==> src/rtl/bpsk_pkg.sv <==
// Shared types and sample encoding for the BPSK symbol serializer.
// Samples are two's complement: +1 = 1, -1 = all ones.
package bpsk_pkg;

  typedef enum logic {
    IDLE = 1'b0,
    SEND = 1'b1
  } state_e;

  localparam logic [31:0] SYM_POS = 32'h0000_0001;
  localparam logic [31:0] SYM_NEG = 32'hFFFF_FFFF;

  // Low w bits hold the sample; callers truncate to their width.
  function automatic logic [31:0] sym_of(input logic b, input int w);
    logic [31:0] neg;
    neg = SYM_NEG >> (32 - w);
    return b ? neg : SYM_POS;
  endfunction

endpackage

==> src/rtl/bpsk_sym_map.sv <==
// Maps one data bit to a signed BPSK sample, with optional
// differential encoding against the previous transmitted bit.
module bpsk_sym_map
  import bpsk_pkg::*;
#(
  parameter int SYM_W = 2,
  parameter int DIFF  = 0
) (
  input  logic             bit_i,
  input  logic             prev_i,
  output logic [SYM_W-1:0] sym_o,
  output logic             prev_o
);

  logic tx;

  assign tx     = (DIFF != 0) ? (bit_i ^ prev_i) : bit_i;
  assign sym_o  = SYM_W'(sym_of(tx, SYM_W));
  assign prev_o = (DIFF != 0) ? tx : prev_i;

endmodule

==> src/rtl/bpsk_symbol_serializer.sv <==
// Serialises N-bit codewords LSB first into BPSK samples,
// each symbol repeated SPS times, valid/ready on both sides.
module bpsk_symbol_serializer
  import bpsk_pkg::*;
#(
  parameter int N     = 8,
  parameter int SYM_W = 2,
  parameter int SPS   = 4,
  parameter int DIFF  = 0
) (
  input  logic             clk,
  input  logic             rst_n,
  input  logic             in_valid,
  output logic             in_ready,
  input  logic [N-1:0]     in_data,
  output logic             out_valid,
  input  logic             out_ready,
  output logic [SYM_W-1:0] out_sym,
  output logic             out_last,
  output logic             busy
);

  localparam int BW = $clog2(N) + 1;
  localparam int SW = $clog2(SPS) + 1;
  localparam logic [BW-1:0] BIT_LAST  = BW'(N - 1);
  localparam logic [SW-1:0] SAMP_LAST = SW'(SPS - 1);

  state_e state_q, state_d;
  logic [N-1:0] sreg_q, sreg_d;
  logic [BW-1:0] bit_q, bit_d;
  logic [SW-1:0] samp_q, samp_d;
  logic vld_q, vld_d;
  logic [SYM_W-1:0] sym_q, sym_d;
  logic last_q, last_d;
  logic prev_q, prev_d;

  logic fire, wrap, accept;
  logic [N-1:0] shift;
  logic map_bit, map_prev;
  logic [SYM_W-1:0] map_sym;

  assign fire     = vld_q & out_ready;
  assign wrap     = fire & last_q;
  assign in_ready = (state_q == IDLE) | wrap;
  assign accept   = in_valid & in_ready;
  assign shift    = sreg_q >> 1;
  // A new word's first bit and the next bit of the current word never compete.
  assign map_bit  = in_ready ? in_data[0] : shift[0];

  bpsk_sym_map #(
    .SYM_W(SYM_W),
    .DIFF (DIFF)
  ) u_map (
    .bit_i (map_bit),
    .prev_i(prev_q),
    .sym_o (map_sym),
    .prev_o(map_prev)
  );

  always_ff @(posedge clk or negedge rst_n) begin
    if (!rst_n) begin
      state_q <= IDLE;
      sreg_q  <= '0;
      bit_q   <= '0;
      samp_q  <= '0;
      vld_q   <= 1'b0;
      sym_q   <= '0;
      last_q  <= 1'b0;
      prev_q  <= 1'b0;
    end else begin
      state_q <= state_d;
      sreg_q  <= sreg_d;
      bit_q   <= bit_d;
      samp_q  <= samp_d;
      vld_q   <= vld_d;
      sym_q   <= sym_d;
      last_q  <= last_d;
      prev_q  <= prev_d;
    end
  end

  always_comb begin
    state_d = state_q;
    unique case (state_q)
      IDLE: if (accept) state_d = SEND;
      SEND: if (wrap && !accept) state_d = IDLE;
      default: state_d = IDLE;
    endcase
  end

  always_comb begin
    sreg_d = sreg_q;
    bit_d  = bit_q;
    samp_d = samp_q;
    vld_d  = vld_q;
    sym_d  = sym_q;
    last_d = last_q;
    prev_d = prev_q;
    unique case (1'b1)
      accept: begin
        sreg_d = in_data;
        bit_d  = '0;
        samp_d = '0;
        vld_d  = 1'b1;
        sym_d  = map_sym;
        prev_d = map_prev;
        last_d = (BIT_LAST == '0) && (SAMP_LAST == '0);
      end
      (wrap && !accept): begin
        bit_d  = '0;
        samp_d = '0;
        vld_d  = 1'b0;
        sym_d  = '0;
        last_d = 1'b0;
      end
      (fire && !wrap): begin
        if (samp_q == SAMP_LAST) begin
          samp_d = '0;
          bit_d  = bit_q + BW'(1);
          sreg_d = shift;
          sym_d  = map_sym;
          prev_d = map_prev;
        end else begin
          samp_d = samp_q + SW'(1);
        end
        last_d = (bit_d == BIT_LAST) && (samp_d == SAMP_LAST);
      end
      default: ;
    endcase
  end

  assign out_valid = vld_q;
  assign out_sym   = sym_q;
  assign out_last  = last_q;
  assign busy      = (state_q == SEND);

endmodule

==> config.mk <==
export PLATFORM = ihp-sg13g2
export DESIGN_NAME = bpsk_symbol_serializer
export DESIGN_NICKNAME = d
export VERILOG_FILES = /design/src/rtl/bpsk_pkg.sv /design/src/rtl/bpsk_sym_map.sv /design/src/rtl/bpsk_symbol_serializer.sv
export SDC_FILE = /design/constraint.sdc
export NUM_CORES = 1
export LEC_CHECK = 0
export ABC_AREA = 1
export BUFFER_PORTS_ARGS = -buffer_cell sg13g2_buf_4
export CORE_ASPECT_RATIO = 0.9
export CORE_MARGIN = 25
export CORE_UTILIZATION = 39
export CTS_BUF_LIST = sg13g2_buf_8
export DETAILED_ROUTE_END_ITERATION = 6
export GPL_ROUTABILITY_DRIVEN = 0
export PLACE_DENSITY_LB_ADDON = 0.12
export SLEW_MARGIN = 20
export SYNTH_ARGS = -nofsm -noshare
export SYNTH_HDL_FRONTEND = slang
export SYNTH_SLANG_ARGS = --single-unit
==> constraint.sdc <==
create_clock -name clk -period 1 [get_ports clk]
set_clock_uncertainty 0.15 [all_clocks]
set_input_delay 0.05 -clock clk [delete_from_list [all_inputs] [get_ports clk]]
set_output_delay 0.05 -clock clk [all_outputs]
set_load 0.02 [all_outputs]
==> results of run 1 <==
## stage by stage
stage | instances | area [um^2] | power, mW
after floorplan | 117 | 1770 | 2.20
after global placement | 161 | 2210 | 2.60
after detailed placement | 161 | 2210 | 2.62
after CTS | 177 | 2470 | 3.29
after global routing | 180 | 2560 | 3.60
final | 180 | 2560 | 3.38
## sequential cells by signal, indices dropped and copies added, names as in the netlist
name       flops
out_sym        2
out_valid      1
bit_q          4
sreg_q         7
out_last       1
samp_q         3
busy           1
## how the worst max path moves through the flow
stage	startpoint	to	slack [ps]	depth (start not counted)
floorplan	out_valid$_DFFE_PN0P_	sreg_q[1]$_DFFE_PN0P_	-90	7
global placement	out_last$_DFFE_PN0P_	sreg_q[6]$_DFFE_PN0P_	-90	8
detailed placement	out_valid$_DFFE_PN0P_	out_sym[1]$_DFFE_PN0P_	-110	6
CTS	out_last$_DFFE_PN0P_	sreg_q[6]$_DFFE_PN0P_	-80	7
global route	out_last$_DFFE_PN0P_	bit_q[3]$_DFFE_PN0P_	-180	7
finish	out_last$_DFFE_PN0P_	bit_q[3]$_DFFE_PN0P_	-90	7
## power breakdown
group / internal, mW / total (mW) / switching [mW]
clock network: 0.377 / 0.586 / 0.209
registers: 1.49 / 1.60 / 0.113
logic: 0.601 / 1.19 / 0.590
## layout make-up
cell class / instances / share of cell area (%)
flip-flops and latches: 19 / 36.5
clock inverters: 3 / 0.638
clock buffers: 5 / 4.61
inverters: 11 / 2.91
multi-input cells: 84 / 31.1
repair buffers: 58 / 24.2
## placed cells by master, fill, tap and decap left out, types with 2 or more instances in the layout
master / Yosys / layout
sg13g2_nor2_1: 12 / 8
sg13g2_nand3_1: 12 / 12
sg13g2_dfrbpq_1: 19 / 17
sg13g2_a21oi_2: 0 / 3
sg13g2_dfrbpq_2: 0 / 2
sg13g2_buf_4: 1 / 17
sg13g2_o21ai_1: 10 / 10
sg13g2_inv_4: 1 / 2
sg13g2_inv_1: 10 / 10
sg13g2_nand2_1: 25 / 14
sg13g2_inv_2: 0 / 2
sg13g2_nand2b_1: 12 / 12
sg13g2_nor2_2: 0 / 4
sg13g2_buf_8: 0 / 7
sg13g2_nand2_2: 1 / 12
sg13g2_buf_1: 0 / 28
sg13g2_buf_2: 2 / 8
sg13g2_dlygate4sd3_1: 0 / 3
## timing repair
action	4_1_cts	5_1_grt
hold buffers	3	0
endpoints found under the setup margin	17	19
setup buffers	5	5
pin swaps	4	4
cloned	0	0
resized for setup	6	20
hold endpoints to repair	6	0
## worst min-delay path, cell delays in order
cell and delay [ps]:
sg13g2_buf_4 60, sg13g2_o21ai_1 80, sg13g2_nand2b_1 60, sg13g2_nand2_1 40
## per-layer routing
| metal | global-route usage (%) | part of all wire, % |
|---|---|---|
| Metal3 | 6.54 | 42 |
| Metal4 | 0 | 0.33 |
| Metal5 | 0 | 0 |
| Metal2 | 9.72 | 58 |
## logic make-up (layout without fill, tap and decap cells)
| family | count (synthesis) | count (layout) | share of synthesized area [%] |
|---|---|---|---|
| buffers and inverters | 14 | 77 | 5.58 |
| AND/OR/NAND/NOR | 67 | 67 | 31.7 |
| XOR/XNOR | 1 | 1 | 0.827 |
| flip-flops | 19 | 19 | 53.1 |
| AO/OA/AOI/OAI | 16 | 16 | 8.79 |
==> flow_results.xml, run 1 <==
<?xml version="1.0" encoding="UTF-8"?>
<metrics>
  <group name="setup_path">
    <metric name="crit_chain" unit="">inv_2 &gt; nor2b_2 &gt; buf_2 &gt; nand4_1 &gt; nand2_1 &gt; nand2_2 &gt; nor2b_1</metric>
    <metric name="timing.setup.critical_path_class" unit="">flip-flop to flip-flop</metric>
    <metric name="cp_max_fo" unit="">3</metric>
    <metric name="critical_path.reg2reg.endpoint" unit="">bit_q[3]$_DFFE_PN0P_</metric>
    <metric name="timing.reg2reg.setup_slack" unit="ps">-90</metric>
    <metric name="worst_setup_path_start_kind" unit="">flip-flop</metric>
    <metric name="cp_max_stage_cell" unit="">sg13g2_dfrbpq_2</metric>
    <metric name="cp.required" unit="ps">870</metric>
    <metric name="worstRegToRegCells" unit="">7</metric>
    <metric name="crit_arrival" unit="ps">960</metric>
    <metric name="cp_slowest_stage_delay" unit="ps">190</metric>
    <metric name="critPathCaptureType" unit="">flip-flop</metric>
    <metric name="rr_startpoint" unit="">out_last$_DFFE_PN0P_</metric>
    <metric name="critical_path.n_buffers_inverters" unit="">2</metric>
    <metric name="crit_family" unit="">simple AND/OR/NAND/NOR gates</metric>
  </group>
  <group name="yosys">
    <metric name="synth.distinct_cells" unit="">20</metric>
    <metric name="yosys_most_used_dff" unit="">sg13g2_dfrbpq_1</metric>
    <metric name="yosysTopAreaCell" unit="">sg13g2_dfrbpq_1</metric>
    <metric name="synthesis.area_per_instance" unit="um^2">15.0</metric>
    <metric name="seq_area_frac_synth" unit="%">53.1</metric>
    <metric name="synth_top_cells_by_count" unit="">25 x sg13g2_nand2_1, 19 x sg13g2_dfrbpq_1, 12 x sg13g2_nand2b_1, 12 x sg13g2_nand3_1, 12 x sg13g2_nor2_1</metric>
    <metric name="synth_cells" unit="">117</metric>
    <metric name="synth_area" unit="mm^2">0.00175</metric>
    <metric name="warnings_synthesis" unit="">1</metric>
    <metric name="synth_largest_type_area_fraction" unit="%">53.1</metric>
    <metric name="postSynthRegisterBits" unit="">19</metric>
    <metric name="synth.most_common_cell" unit="">sg13g2_nand2_1</metric>
    <metric name="ys_top_cells_by_area" unit="">sg13g2_dfrbpq_1 53%, sg13g2_nand2_1 10%, sg13g2_nand2b_1 6.2%, sg13g2_nand3_1 6.2%, sg13g2_o21ai_1 5.2%</metric>
    <metric name="synthesis.nets" unit="">129</metric>
  </group>
  <group name="cts">
    <metric name="clk-insertion-delay-late" unit="ps">140</metric>
    <metric name="htree_levels" unit="">2</metric>
    <metric name="root_buffer" unit="">sg13g2_buf_8</metric>
    <metric name="clk_pin_slew_worst_paths" unit="ps">30</metric>
    <metric name="tritoncts.num_buffers" unit="">5</metric>
    <metric name="clock_sink_count" unit="">19</metric>
    <metric name="cts.path.max_buffers" unit="">2</metric>
    <metric name="tritoncts" unit="">done</metric>
  </group>
  <group name="hold_path">
    <metric name="holdPathEnd" unit="">sreg_q[1]$_DFFE_PN0P_</metric>
    <metric name="hold_path.startpoint" unit="">in_data[1]</metric>
    <metric name="min_path_type" unit="">primary input to flip-flop</metric>
    <metric name="number_of_instances_on_the_worst_hold_path" unit="">4</metric>
  </group>
  <group name="sta">
    <metric name="holdWs" unit="ps">25.0</metric>
    <metric name="fmaxAchievable" unit="MHz">917</metric>
    <metric name="rsz_0062_raised_after_global_routing" unit="">true</metric>
    <metric name="finalSetupViolCount" unit="">17</metric>
    <metric name="tightest_slew" unit="ps">194</metric>
    <metric name="finalHoldViolCount" unit="">0</metric>
    <metric name="fanout_violations" unit="">0</metric>
    <metric name="worst_slew_margin_rel" unit="%">92.3</metric>
    <metric name="setup_ws" unit="ps">-90.6</metric>
    <metric name="period_minus_ws_final" unit="ps">1090</metric>
    <metric name="min_period_over_period" unit="%">109</metric>
    <metric name="slew_violations" unit="">0</metric>
    <metric name="tns" unit="ps">-1030</metric>
  </group>
  <group name="run_status">
    <metric name="failed_checks" unit="">negative setup slack</metric>
    <metric name="result_of_the_run" unit="">finished, violations left</metric>
  </group>
  <group name="flow_run">
    <metric name="max_cap_viol_count" unit="">0</metric>
  </group>
  <group name="die">
    <metric name="placement_rows" unit="">16</metric>
    <metric name="floorplan.initialDensity" unit="%">41.4</metric>
    <metric name="die_width" unit="um">121</metric>
    <metric name="floorplan_die_area" unit="mm^2">0.0137</metric>
    <metric name="fp.dieH" unit="um">114</metric>
    <metric name="n_tap_cell" unit="">0</metric>
    <metric name="pin_count" unit="">18</metric>
    <metric name="coreArea" unit="mm^2">0.00424</metric>
  </group>
  <group name="final_layout">
    <metric name="multiInputGateArea" unit="um^2">797</metric>
    <metric name="net_total_in_the_final_layout" unit="">191</metric>
    <metric name="diodes" unit="">0</metric>
    <metric name="layout-drive-gt1-share" unit="%">32.2</metric>
    <metric name="n_fill_cell" unit="">236</metric>
    <metric name="layout.area.seq" unit="um^2">934</metric>
    <metric name="finish.utilization" unit="%">60.4</metric>
    <metric name="area.growth.synth_to_final" unit="%">45.8</metric>
  </group>
  <group name="grt">
    <metric name="grt_pass1_vias" unit="">949</metric>
    <metric name="initial_antenna_violation_count" unit="">0</metric>
    <metric name="pin_count_of_the_biggest_net_entering_global_routing" unit="">9</metric>
    <metric name="grt_first_pass_wirelength" unit="um">5780</metric>
    <metric name="grt_usage" unit="%">3.98</metric>
    <metric name="overflow" unit="">0</metric>
  </group>
  <group name="drt">
    <metric name="wl_metal2" unit="um">2070</metric>
    <metric name="metal4_length" unit="um">12</metric>
    <metric name="average_via_count_per_standard_cell" unit="">5.09</metric>
    <metric name="postRouteWirelength" unit="um">3590</metric>
    <metric name="first_pass_iters" unit="">4</metric>
    <metric name="detail_route.drc_violations" unit="">0</metric>
    <metric name="metal3_wirelength" unit="um">1510</metric>
    <metric name="total_via_count_in_the_routed_design" unit="">916</metric>
    <metric name="drt_iter0_markers" unit="">18</metric>
    <metric name="final_antenna_net_count" unit="">0</metric>
    <metric name="average_wire_per_standard_cell" unit="um">19.9</metric>
  </group>
  <group name="power">
    <metric name="worst_ir_drop_vdd" unit="mV">8.14</metric>
    <metric name="power_density" unit="mW/mm^2">1320</metric>
    <metric name="total_leakage_power" unit="nW">124</metric>
  </group>
  <group name="place">
    <metric name="buffer_ports.inserted" unit="">17</metric>
    <metric name="dpl.hpwl" unit="um">2670</metric>
    <metric name="pre_cts_slack" unit="ps">-110</metric>
  </group>
</metrics>
Note: power is estimated with default switching activity, not from simulation.
==> run 2, diff against run 1 <==
CORE_ASPECT_RATIO = not set   (was 0.9)
==> run 2 against run 1 <==
Against the previous run:
- highest routed layer unchanged
- the run still ends with negative setup slack unresolved
- global-route usage fell by 0.23 points
- largest power group unchanged
- first-iteration DRC count increased to 3.1 times the previous value
- clock power is 1% higher
- clock-buffer cell count did not move
- critical path type unchanged
- cell area decreased by 0.85%
- sequential share of layout area is 0.31 points higher
==> flow_results.xml, run 2 (synthesis results as in run 1) <==
<?xml version="1.0" encoding="UTF-8"?>
<metrics>
  <group name="grt">
    <metric name="grt_util_metal4" unit="%">0</metric>
    <metric name="gr_util_metal3" unit="%">6.03</metric>
    <metric name="global_route.usage.metal2" unit="%">9.34</metric>
    <metric name="initial_antenna_violation_count" unit="">0</metric>
    <metric name="overflow" unit="">0</metric>
    <metric name="grt_usage" unit="%">3.75</metric>
    <metric name="busiest_layer" unit="">Metal2</metric>
    <metric name="pin_count_of_the_biggest_net_entering_global_routing" unit="">9</metric>
    <metric name="grt_first_pass_wirelength" unit="um">5780</metric>
    <metric name="grt_pass1_vias" unit="">1012</metric>
  </group>
  <group name="cts">
    <metric name="tritoncts" unit="">done</metric>
    <metric name="clock_sink_count" unit="">19</metric>
    <metric name="clk_pin_slew_worst_paths" unit="ps">30</metric>
    <metric name="root_buffer" unit="">sg13g2_buf_8</metric>
    <metric name="clk-insertion-delay-late" unit="ps">140</metric>
    <metric name="tritoncts.num_buffers" unit="">5</metric>
    <metric name="cts.path.max_buffers" unit="">2</metric>
    <metric name="htree_levels" unit="">2</metric>
  </group>
  <group name="die">
    <metric name="n_tap_cell" unit="">0</metric>
    <metric name="pin_count" unit="">18</metric>
    <metric name="floorplan.initialDensity" unit="%">41.2</metric>
    <metric name="die_width" unit="um">117</metric>
    <metric name="placement_rows" unit="">17</metric>
    <metric name="coreArea" unit="mm^2">0.00426</metric>
    <metric name="fp.dieH" unit="um">117</metric>
    <metric name="floorplan_die_area" unit="mm^2">0.0137</metric>
  </group>
  <group name="setup_path">
    <metric name="cp_max_stage_cell" unit="">sg13g2_dfrbpq_2</metric>
    <metric name="rr_startpoint" unit="">out_last$_DFFE_PN0P_</metric>
    <metric name="worst_setup_sp" unit="">out_last$_DFFE_PN0P_</metric>
    <metric name="worstRegToRegCells" unit="">7</metric>
    <metric name="crit_chain" unit="">inv_2 &gt; nor2b_2 &gt; buf_2 &gt; nand3_1 &gt; nor2_1 &gt; nand2_1 &gt; nor2b_1</metric>
    <metric name="critical_path.n_buffers_inverters" unit="">2</metric>
    <metric name="critPathCaptureType" unit="">flip-flop</metric>
    <metric name="cp_max_fo" unit="">4</metric>
    <metric name="timing.setup.critical_path_class" unit="">flip-flop to flip-flop</metric>
    <metric name="cp_slowest_stage_delay" unit="ps">190</metric>
    <metric name="timing.reg2reg.setup_slack" unit="ps">-90</metric>
    <metric name="critical_path.reg2reg.endpoint" unit="">bit_q[3]$_DFFE_PN0P_</metric>
    <metric name="worst_setup_path_start_kind" unit="">flip-flop</metric>
    <metric name="critical_path_destination" unit="">bit_q[3]$_DFFE_PN0P_</metric>
    <metric name="crit_arrival" unit="ps">960</metric>
    <metric name="timing.critical_path.depth" unit="">7</metric>
    <metric name="cp.required" unit="ps">870</metric>
    <metric name="crit_family" unit="">simple AND/OR/NAND/NOR gates</metric>
  </group>
  <group name="final_layout">
    <metric name="registers.top_by_ff_count" unit="">sreg_q</metric>
    <metric name="finish.utilization" unit="%">59.6</metric>
    <metric name="net_total_in_the_final_layout" unit="">191</metric>
    <metric name="diodes" unit="">0</metric>
    <metric name="largest_registers" unit="">sreg_q (7), bit_q (4), samp_q (3)</metric>
    <metric name="stdcell_count" unit="">180</metric>
    <metric name="multiInputGateArea" unit="um^2">767</metric>
    <metric name="layout_commonest_cell" unit="">sg13g2_buf_1</metric>
    <metric name="n_fill_cell" unit="">236</metric>
    <metric name="mostFrequentLayoutCells" unit="">28 x sg13g2_buf_1, 19 x sg13g2_nand2_1, 19 x sg13g2_buf_4, 17 x sg13g2_dfrbpq_1</metric>
    <metric name="layout.area.seq" unit="um^2">934</metric>
    <metric name="max_ffs_per_register" unit="">7</metric>
    <metric name="area.growth.synth_to_final" unit="%">44.6</metric>
    <metric name="layout-drive-gt1-share" unit="%">28.3</metric>
  </group>
  <group name="sta">
    <metric name="rsz_0062_raised_after_global_routing" unit="">true</metric>
    <metric name="finalHoldViolCount" unit="">0</metric>
    <metric name="slew_violations" unit="">0</metric>
    <metric name="setup_ws" unit="ps">-85.4</metric>
    <metric name="period_minus_ws_final" unit="ps">1090</metric>
    <metric name="finalSetupViolCount" unit="">16</metric>
    <metric name="fmaxAchievable" unit="MHz">921</metric>
    <metric name="worst_slew_margin_rel" unit="%">91.5</metric>
    <metric name="min_period_over_period" unit="%">109</metric>
    <metric name="tightest_slew" unit="ps">214</metric>
    <metric name="fanout_violations" unit="">0</metric>
  </group>
  <group name="power">
    <metric name="worst_ir_drop_vdd" unit="mV">9.99</metric>
    <metric name="total_leakage_power" unit="nW">126</metric>
    <metric name="power_density" unit="mW/mm^2">1320</metric>
    <metric name="total_power" unit="mW">3.35</metric>
  </group>
  <group name="flow_run">
    <metric name="max_cap_viol_count" unit="">0</metric>
  </group>
  <group name="hold_path">
    <metric name="min_path_type" unit="">primary input to flip-flop</metric>
    <metric name="hold_path.startpoint" unit="">in_data[6]</metric>
  </group>
  <group name="drt">
    <metric name="final_antenna_net_count" unit="">0</metric>
    <metric name="postRouteWirelength" unit="um">3370</metric>
    <metric name="detail_route.drc_violations" unit="">0</metric>
    <metric name="average_via_count_per_standard_cell" unit="">5.05</metric>
    <metric name="total_via_count_in_the_routed_design" unit="">909</metric>
    <metric name="drt_iter0_markers" unit="">56</metric>
    <metric name="average_wire_per_standard_cell" unit="um">18.7</metric>
    <metric name="first_pass_iters" unit="">4</metric>
  </group>
  <group name="place">
    <metric name="placed_cells" unit="">162</metric>
    <metric name="buffer_ports.inserted" unit="">17</metric>
    <metric name="dpl.hpwl" unit="um">2520</metric>
  </group>
  <group name="run_status">
    <metric name="result_of_the_run" unit="">finished, violations left</metric>
    <metric name="failed_checks" unit="">negative setup slack</metric>
  </group>
</metrics>
## run 2: changes by cell type in the layout (fill, tap and decap cells not counted)
cell,previous run,this run
sg13g2_inv_4,2,1
sg13g2_inv_2,2,3
sg13g2_nand2_2,12,7
sg13g2_a21oi_1,1,3
sg13g2_nand2_1,14,19
sg13g2_a21oi_2,3,1
sg13g2_buf_4,17,19
sg13g2_buf_2,8,6
## run 2: area by class of cell
cell class	count	area share [%]
flip-flops and latches	19	36.8
multi-input cells	84	30.3
repair buffers	58	24.8
clock buffers	5	4.65
inverters	11	2.79
clock inverters	3	0.644
## run 2: worst min-delay path by stage
stage | end | slack, ps | cells past startpoint
final | sreg_q[6]$_DFFE_PN0P_ | 10 | 5
after global placement | sreg_q[4]$_DFFE_PN0P_ | 90 | 1
after global routing | sreg_q[4]$_DFFE_PN0P_ | 60 | 4
after floorplan | bit_q[0]$_DFFE_PN0P_ | -3 | 0
after CTS | sreg_q[6]$_DFFE_PN0P_ | 10 | 5
after detailed placement | sreg_q[3]$_DFFE_PN0P_ | 90 | 1
## run 2: where the power goes
| part | total, mW | internal, mW | switching, mW |
|---|---|---|---|
| registers | 1.59 | 1.49 | 0.108 |
| logic | 1.16 | 0.603 | 0.561 |
| clock network | 0.592 | 0.377 | 0.214 |
## run 2: what timing repair did
action                     4_1_cts  5_1_grt
setup buffers                    3        5
pin swaps                        3        7
gates resized for setup          6        7
hold endpoints to repair         5        0
setup endpoints to repair       15       19
hold buffers                     3        0
## run 2: stage by stage
step	hold WS [ps]	setup slack, ps	area (um^2)	setup TNS (ps)
finish	14.3	-85.4	2540	-771
global route	58.7	-184	2540	-2400
CTS	14.3	-62.0	2480	-732
detailed placement	93.6	-84.9	2250	-776
global placement	93.7	-59.1	2250	-645
floorplan	-2.99	-94.2	1770	-767
## run 2: per-layer routing
metal   part of all wire [%]  wire [um]
Metal5                     0          0
Metal3                    44       1470
Metal2                    55       1850
Metal4                   1.5         49
## run 2: worst register-to-register path: stages (launching register included)
cell             delay [ps]
sg13g2_dfrbpq_2         190
sg13g2_inv_2             20
sg13g2_nor2b_2          150
sg13g2_buf_2            120
sg13g2_nand3_1          110
sg13g2_nor2_1           100
sg13g2_nand2_1           70
sg13g2_nor2b_1           80
==> run 3, diff against run 2 <==
GPL_TIMING_DRIVEN = 0   (was not set)
RECOVER_POWER = 25   (was not set)
==> run 3 against run 2 <==
Against the previous run:
- the run still ends with negative setup slack unresolved
- combinational power hardly changed
- utilization fell by 0.085 points
- cell area fell by 0.14%
- worst setup slack got worse by 16 ps
- clock-buffer cell count unchanged
- critical endpoint is now sreg_q[3]$_DFFE_PN0P_
- sequential share of layout area increased by 0.12 points
- cell count decreased by 2.8%
- fmax shrank 1.5%
==> flow_results.xml, run 3 (synthesis results as in run 1) <==
<?xml version="1.0" encoding="UTF-8"?>
<metrics>
  <group name="run_status">
    <metric name="result_of_the_run" unit="">finished, violations left</metric>
    <metric name="failed_checks" unit="">negative setup slack</metric>
  </group>
  <group name="setup_path">
    <metric name="cp.required" unit="ps">870</metric>
    <metric name="crit_chain" unit="">nand3_1 &gt; nand2_2 &gt; nand3_1 &gt; nand2_2 &gt; nand2b_1 &gt; nand2_1</metric>
    <metric name="critical_path.n_buffers_inverters" unit="">0</metric>
    <metric name="crit_family" unit="">simple AND/OR/NAND/NOR gates</metric>
    <metric name="critPathCaptureType" unit="">flip-flop</metric>
    <metric name="crit_arrival" unit="ps">980</metric>
    <metric name="cp_slowest_stage_delay" unit="ps">190</metric>
    <metric name="worstRegToRegCells" unit="">6</metric>
    <metric name="timing.setup.critical_path_class" unit="">flip-flop to flip-flop</metric>
    <metric name="timing.critical_path.depth" unit="">6</metric>
    <metric name="cp_max_stage_cell" unit="">sg13g2_dfrbpq_2</metric>
    <metric name="cp_max_fo" unit="">8</metric>
    <metric name="worst_setup_path_start_kind" unit="">flip-flop</metric>
  </group>
  <group name="drt">
    <metric name="metal3_wirelength" unit="um">1500</metric>
    <metric name="postRouteWirelength" unit="um">3590</metric>
    <metric name="average_via_count_per_standard_cell" unit="">5.19</metric>
    <metric name="wl_metal2" unit="um">2010</metric>
    <metric name="metal4_length" unit="um">80</metric>
    <metric name="final_antenna_net_count" unit="">0</metric>
    <metric name="drt_iter0_markers" unit="">47</metric>
    <metric name="total_via_count_in_the_routed_design" unit="">908</metric>
    <metric name="detail_route.drc_violations" unit="">0</metric>
    <metric name="first_pass_iters" unit="">4</metric>
    <metric name="average_wire_per_standard_cell" unit="um">20.5</metric>
  </group>
  <group name="power">
    <metric name="power_density" unit="mW/mm^2">1330</metric>
    <metric name="p_int" unit="mW">2.46</metric>
    <metric name="total_leakage_power" unit="nW">123</metric>
    <metric name="p_sw" unit="mW">0.916</metric>
    <metric name="worst_ir_drop_vdd" unit="mV">16.9</metric>
    <metric name="pwr-share-seq" unit="%">48.0</metric>
    <metric name="clock_power_share" unit="%">17.5</metric>
    <metric name="total_power" unit="mW">3.37</metric>
    <metric name="power.share.switching" unit="%">27.2</metric>
    <metric name="p_comb_share" unit="%">34.6</metric>
  </group>
  <group name="sta">
    <metric name="fmaxAchievable" unit="MHz">908</metric>
    <metric name="finalHoldViolCount" unit="">0</metric>
    <metric name="slew_violations" unit="">0</metric>
    <metric name="fanout_violations" unit="">0</metric>
    <metric name="period_minus_ws_final" unit="ps">1100</metric>
    <metric name="finalSetupViolCount" unit="">17</metric>
    <metric name="tns" unit="ps">-1130</metric>
    <metric name="holdWs" unit="ps">21.1</metric>
    <metric name="rsz_0062_raised_after_global_routing" unit="">true</metric>
    <metric name="min_period_over_period" unit="%">110</metric>
    <metric name="tightest_slew" unit="ps">237</metric>
    <metric name="setup_ws" unit="ps">-102</metric>
    <metric name="worst_slew_margin_rel" unit="%">90.6</metric>
  </group>
  <group name="grt">
    <metric name="grt_first_pass_wirelength" unit="um">5850</metric>
    <metric name="initial_antenna_violation_count" unit="">0</metric>
    <metric name="grt_usage" unit="%">3.85</metric>
    <metric name="pin_count_of_the_biggest_net_entering_global_routing" unit="">9</metric>
    <metric name="overflow" unit="">0</metric>
    <metric name="grt_pass1_vias" unit="">952</metric>
  </group>
  <group name="cts">
    <metric name="htree_levels" unit="">2</metric>
    <metric name="tritoncts.num_buffers" unit="">5</metric>
    <metric name="clk-insertion-delay-late" unit="ps">140</metric>
    <metric name="root_buffer" unit="">sg13g2_buf_8</metric>
    <metric name="clk_pin_slew_worst_paths" unit="ps">30</metric>
    <metric name="tritoncts" unit="">done</metric>
    <metric name="clock_sink_count" unit="">19</metric>
    <metric name="cts.path.max_buffers" unit="">2</metric>
  </group>
  <group name="final_layout">
    <metric name="mostFrequentLayoutCells" unit="">27 x sg13g2_buf_1, 16 x sg13g2_dfrbpq_1, 15 x sg13g2_nand2_1, 14 x sg13g2_buf_4</metric>
    <metric name="finish.utilization" unit="%">59.5</metric>
    <metric name="diodes" unit="">0</metric>
    <metric name="largest_registers" unit="">sreg_q (7), bit_q (4), samp_q (3)</metric>
    <metric name="stdcell_count" unit="">175</metric>
    <metric name="layout-drive-gt1-share" unit="%">31.4</metric>
    <metric name="net_total_in_the_final_layout" unit="">186</metric>
    <metric name="max_ffs_per_register" unit="">7</metric>
    <metric name="registers.top_by_ff_count" unit="">sreg_q</metric>
    <metric name="final_instance_area" unit="mm^2">0.00253</metric>
    <metric name="layout_commonest_cell" unit="">sg13g2_buf_1</metric>
    <metric name="area.growth.synth_to_final" unit="%">44.4</metric>
    <metric name="n_fill_cell" unit="">247</metric>
  </group>
  <group name="die">
    <metric name="floorplan.initialDensity" unit="%">41.2</metric>
    <metric name="placement_rows" unit="">17</metric>
    <metric name="coreArea" unit="mm^2">0.00426</metric>
    <metric name="n_tap_cell" unit="">0</metric>
    <metric name="pin_count" unit="">18</metric>
    <metric name="fp.dieH" unit="um">117</metric>
    <metric name="die_width" unit="um">117</metric>
    <metric name="floorplan_die_area" unit="mm^2">0.0137</metric>
  </group>
  <group name="place">
    <metric name="placed_cells" unit="">139</metric>
    <metric name="buffer_ports.inserted" unit="">17</metric>
    <metric name="dpl.hpwl" unit="um">2440</metric>
    <metric name="dpl_cell_area" unit="mm^2">0.00205</metric>
    <metric name="pre_cts_slack" unit="ps">-317</metric>
  </group>
  <group name="hold_path">
    <metric name="number_of_instances_on_the_worst_hold_path" unit="">5</metric>
    <metric name="min_path_type" unit="">primary input to flip-flop</metric>
  </group>
  <group name="flow_run">
    <metric name="max_cap_viol_count" unit="">0</metric>
  </group>
</metrics>
==> run 3: cell type report <==
| type | instances | area [um^2] | share of cell area (%) |
|---|---|---|---|
| plain buffers | 2 | 32.7 | 1.29 |
| clock buffers | 5 | 118 | 4.66 |
| clock inverters | 3 | 16.3 | 0.645 |
| inverters | 11 | 68.9 | 2.72 |
| multi-input cells | 84 | 800 | 31.6 |
| flip-flops and latches | 19 | 936 | 37.0 |
| repair buffers | 51 | 561 | 22.1 |
==> run 3: layer usage <==
layer | GRT usage (%) | up-vias | part of all wire [%]
Metal5 | 0 | - | 0
Metal4 | 0 | 0 | 2.2
Metal3 | 5.78 | 13 | 42
Metal2 | 10.1 | 386 | 56
Metal1 | - | 509 | -
==> run 3: path summary, 6_finish.rpt <==
path / start / to / slack [ps]
setup / recovery: out_last$_DFFE_PN0P_ / sreg_q[3]$_DFFE_PN0P_ / -100
hold / removal: in_data[6] / sreg_q[6]$_DFFE_PN0P_ / 20
setup reg to reg: out_last$_DFFE_PN0P_ / sreg_q[3]$_DFFE_PN0P_ / -100
hold reg to reg: samp_q[2]$_DFFE_PN0P_ / samp_q[2]$_DFFE_PN0P_ / 130
max in group asynchronous: rst_n / bit_q[1]$_DFFE_PN0P_ / 210
min in group asynchronous: rst_n / sreg_q[4]$_DFFE_PN0P_ / 180
==> run 3: timing repair <==
item	CTS	global route
setup buffers	17	12
setup endpoints to repair	17	18
pin swaps	7	8
hold endpoints to repair	2	0
hold buffers	2	0
gates resized for setup	18	12
==> run 3: worst register-to-register path, stage delays in order (launching register included) <==
cell	delay, ps
sg13g2_dfrbpq_2	190
sg13g2_nand3_1	160
sg13g2_nand2_2	80
sg13g2_nand3_1	160
sg13g2_nand2_2	130
sg13g2_nand2b_1	80
sg13g2_nand2_1	40
==> run 3: power by group through the flow <==
stage          registers (mW)  clock network, mW  logic [mW]
6_report                 1.62              0.589        1.17
3_3_place_gp             1.60                  0       0.861
2_1_floorplan            1.62                  0       0.582
4_1_cts                  1.61              0.597        1.11
5_1_grt                  1.64              0.625        1.31
3_5_place_dp             1.61                  0       0.884
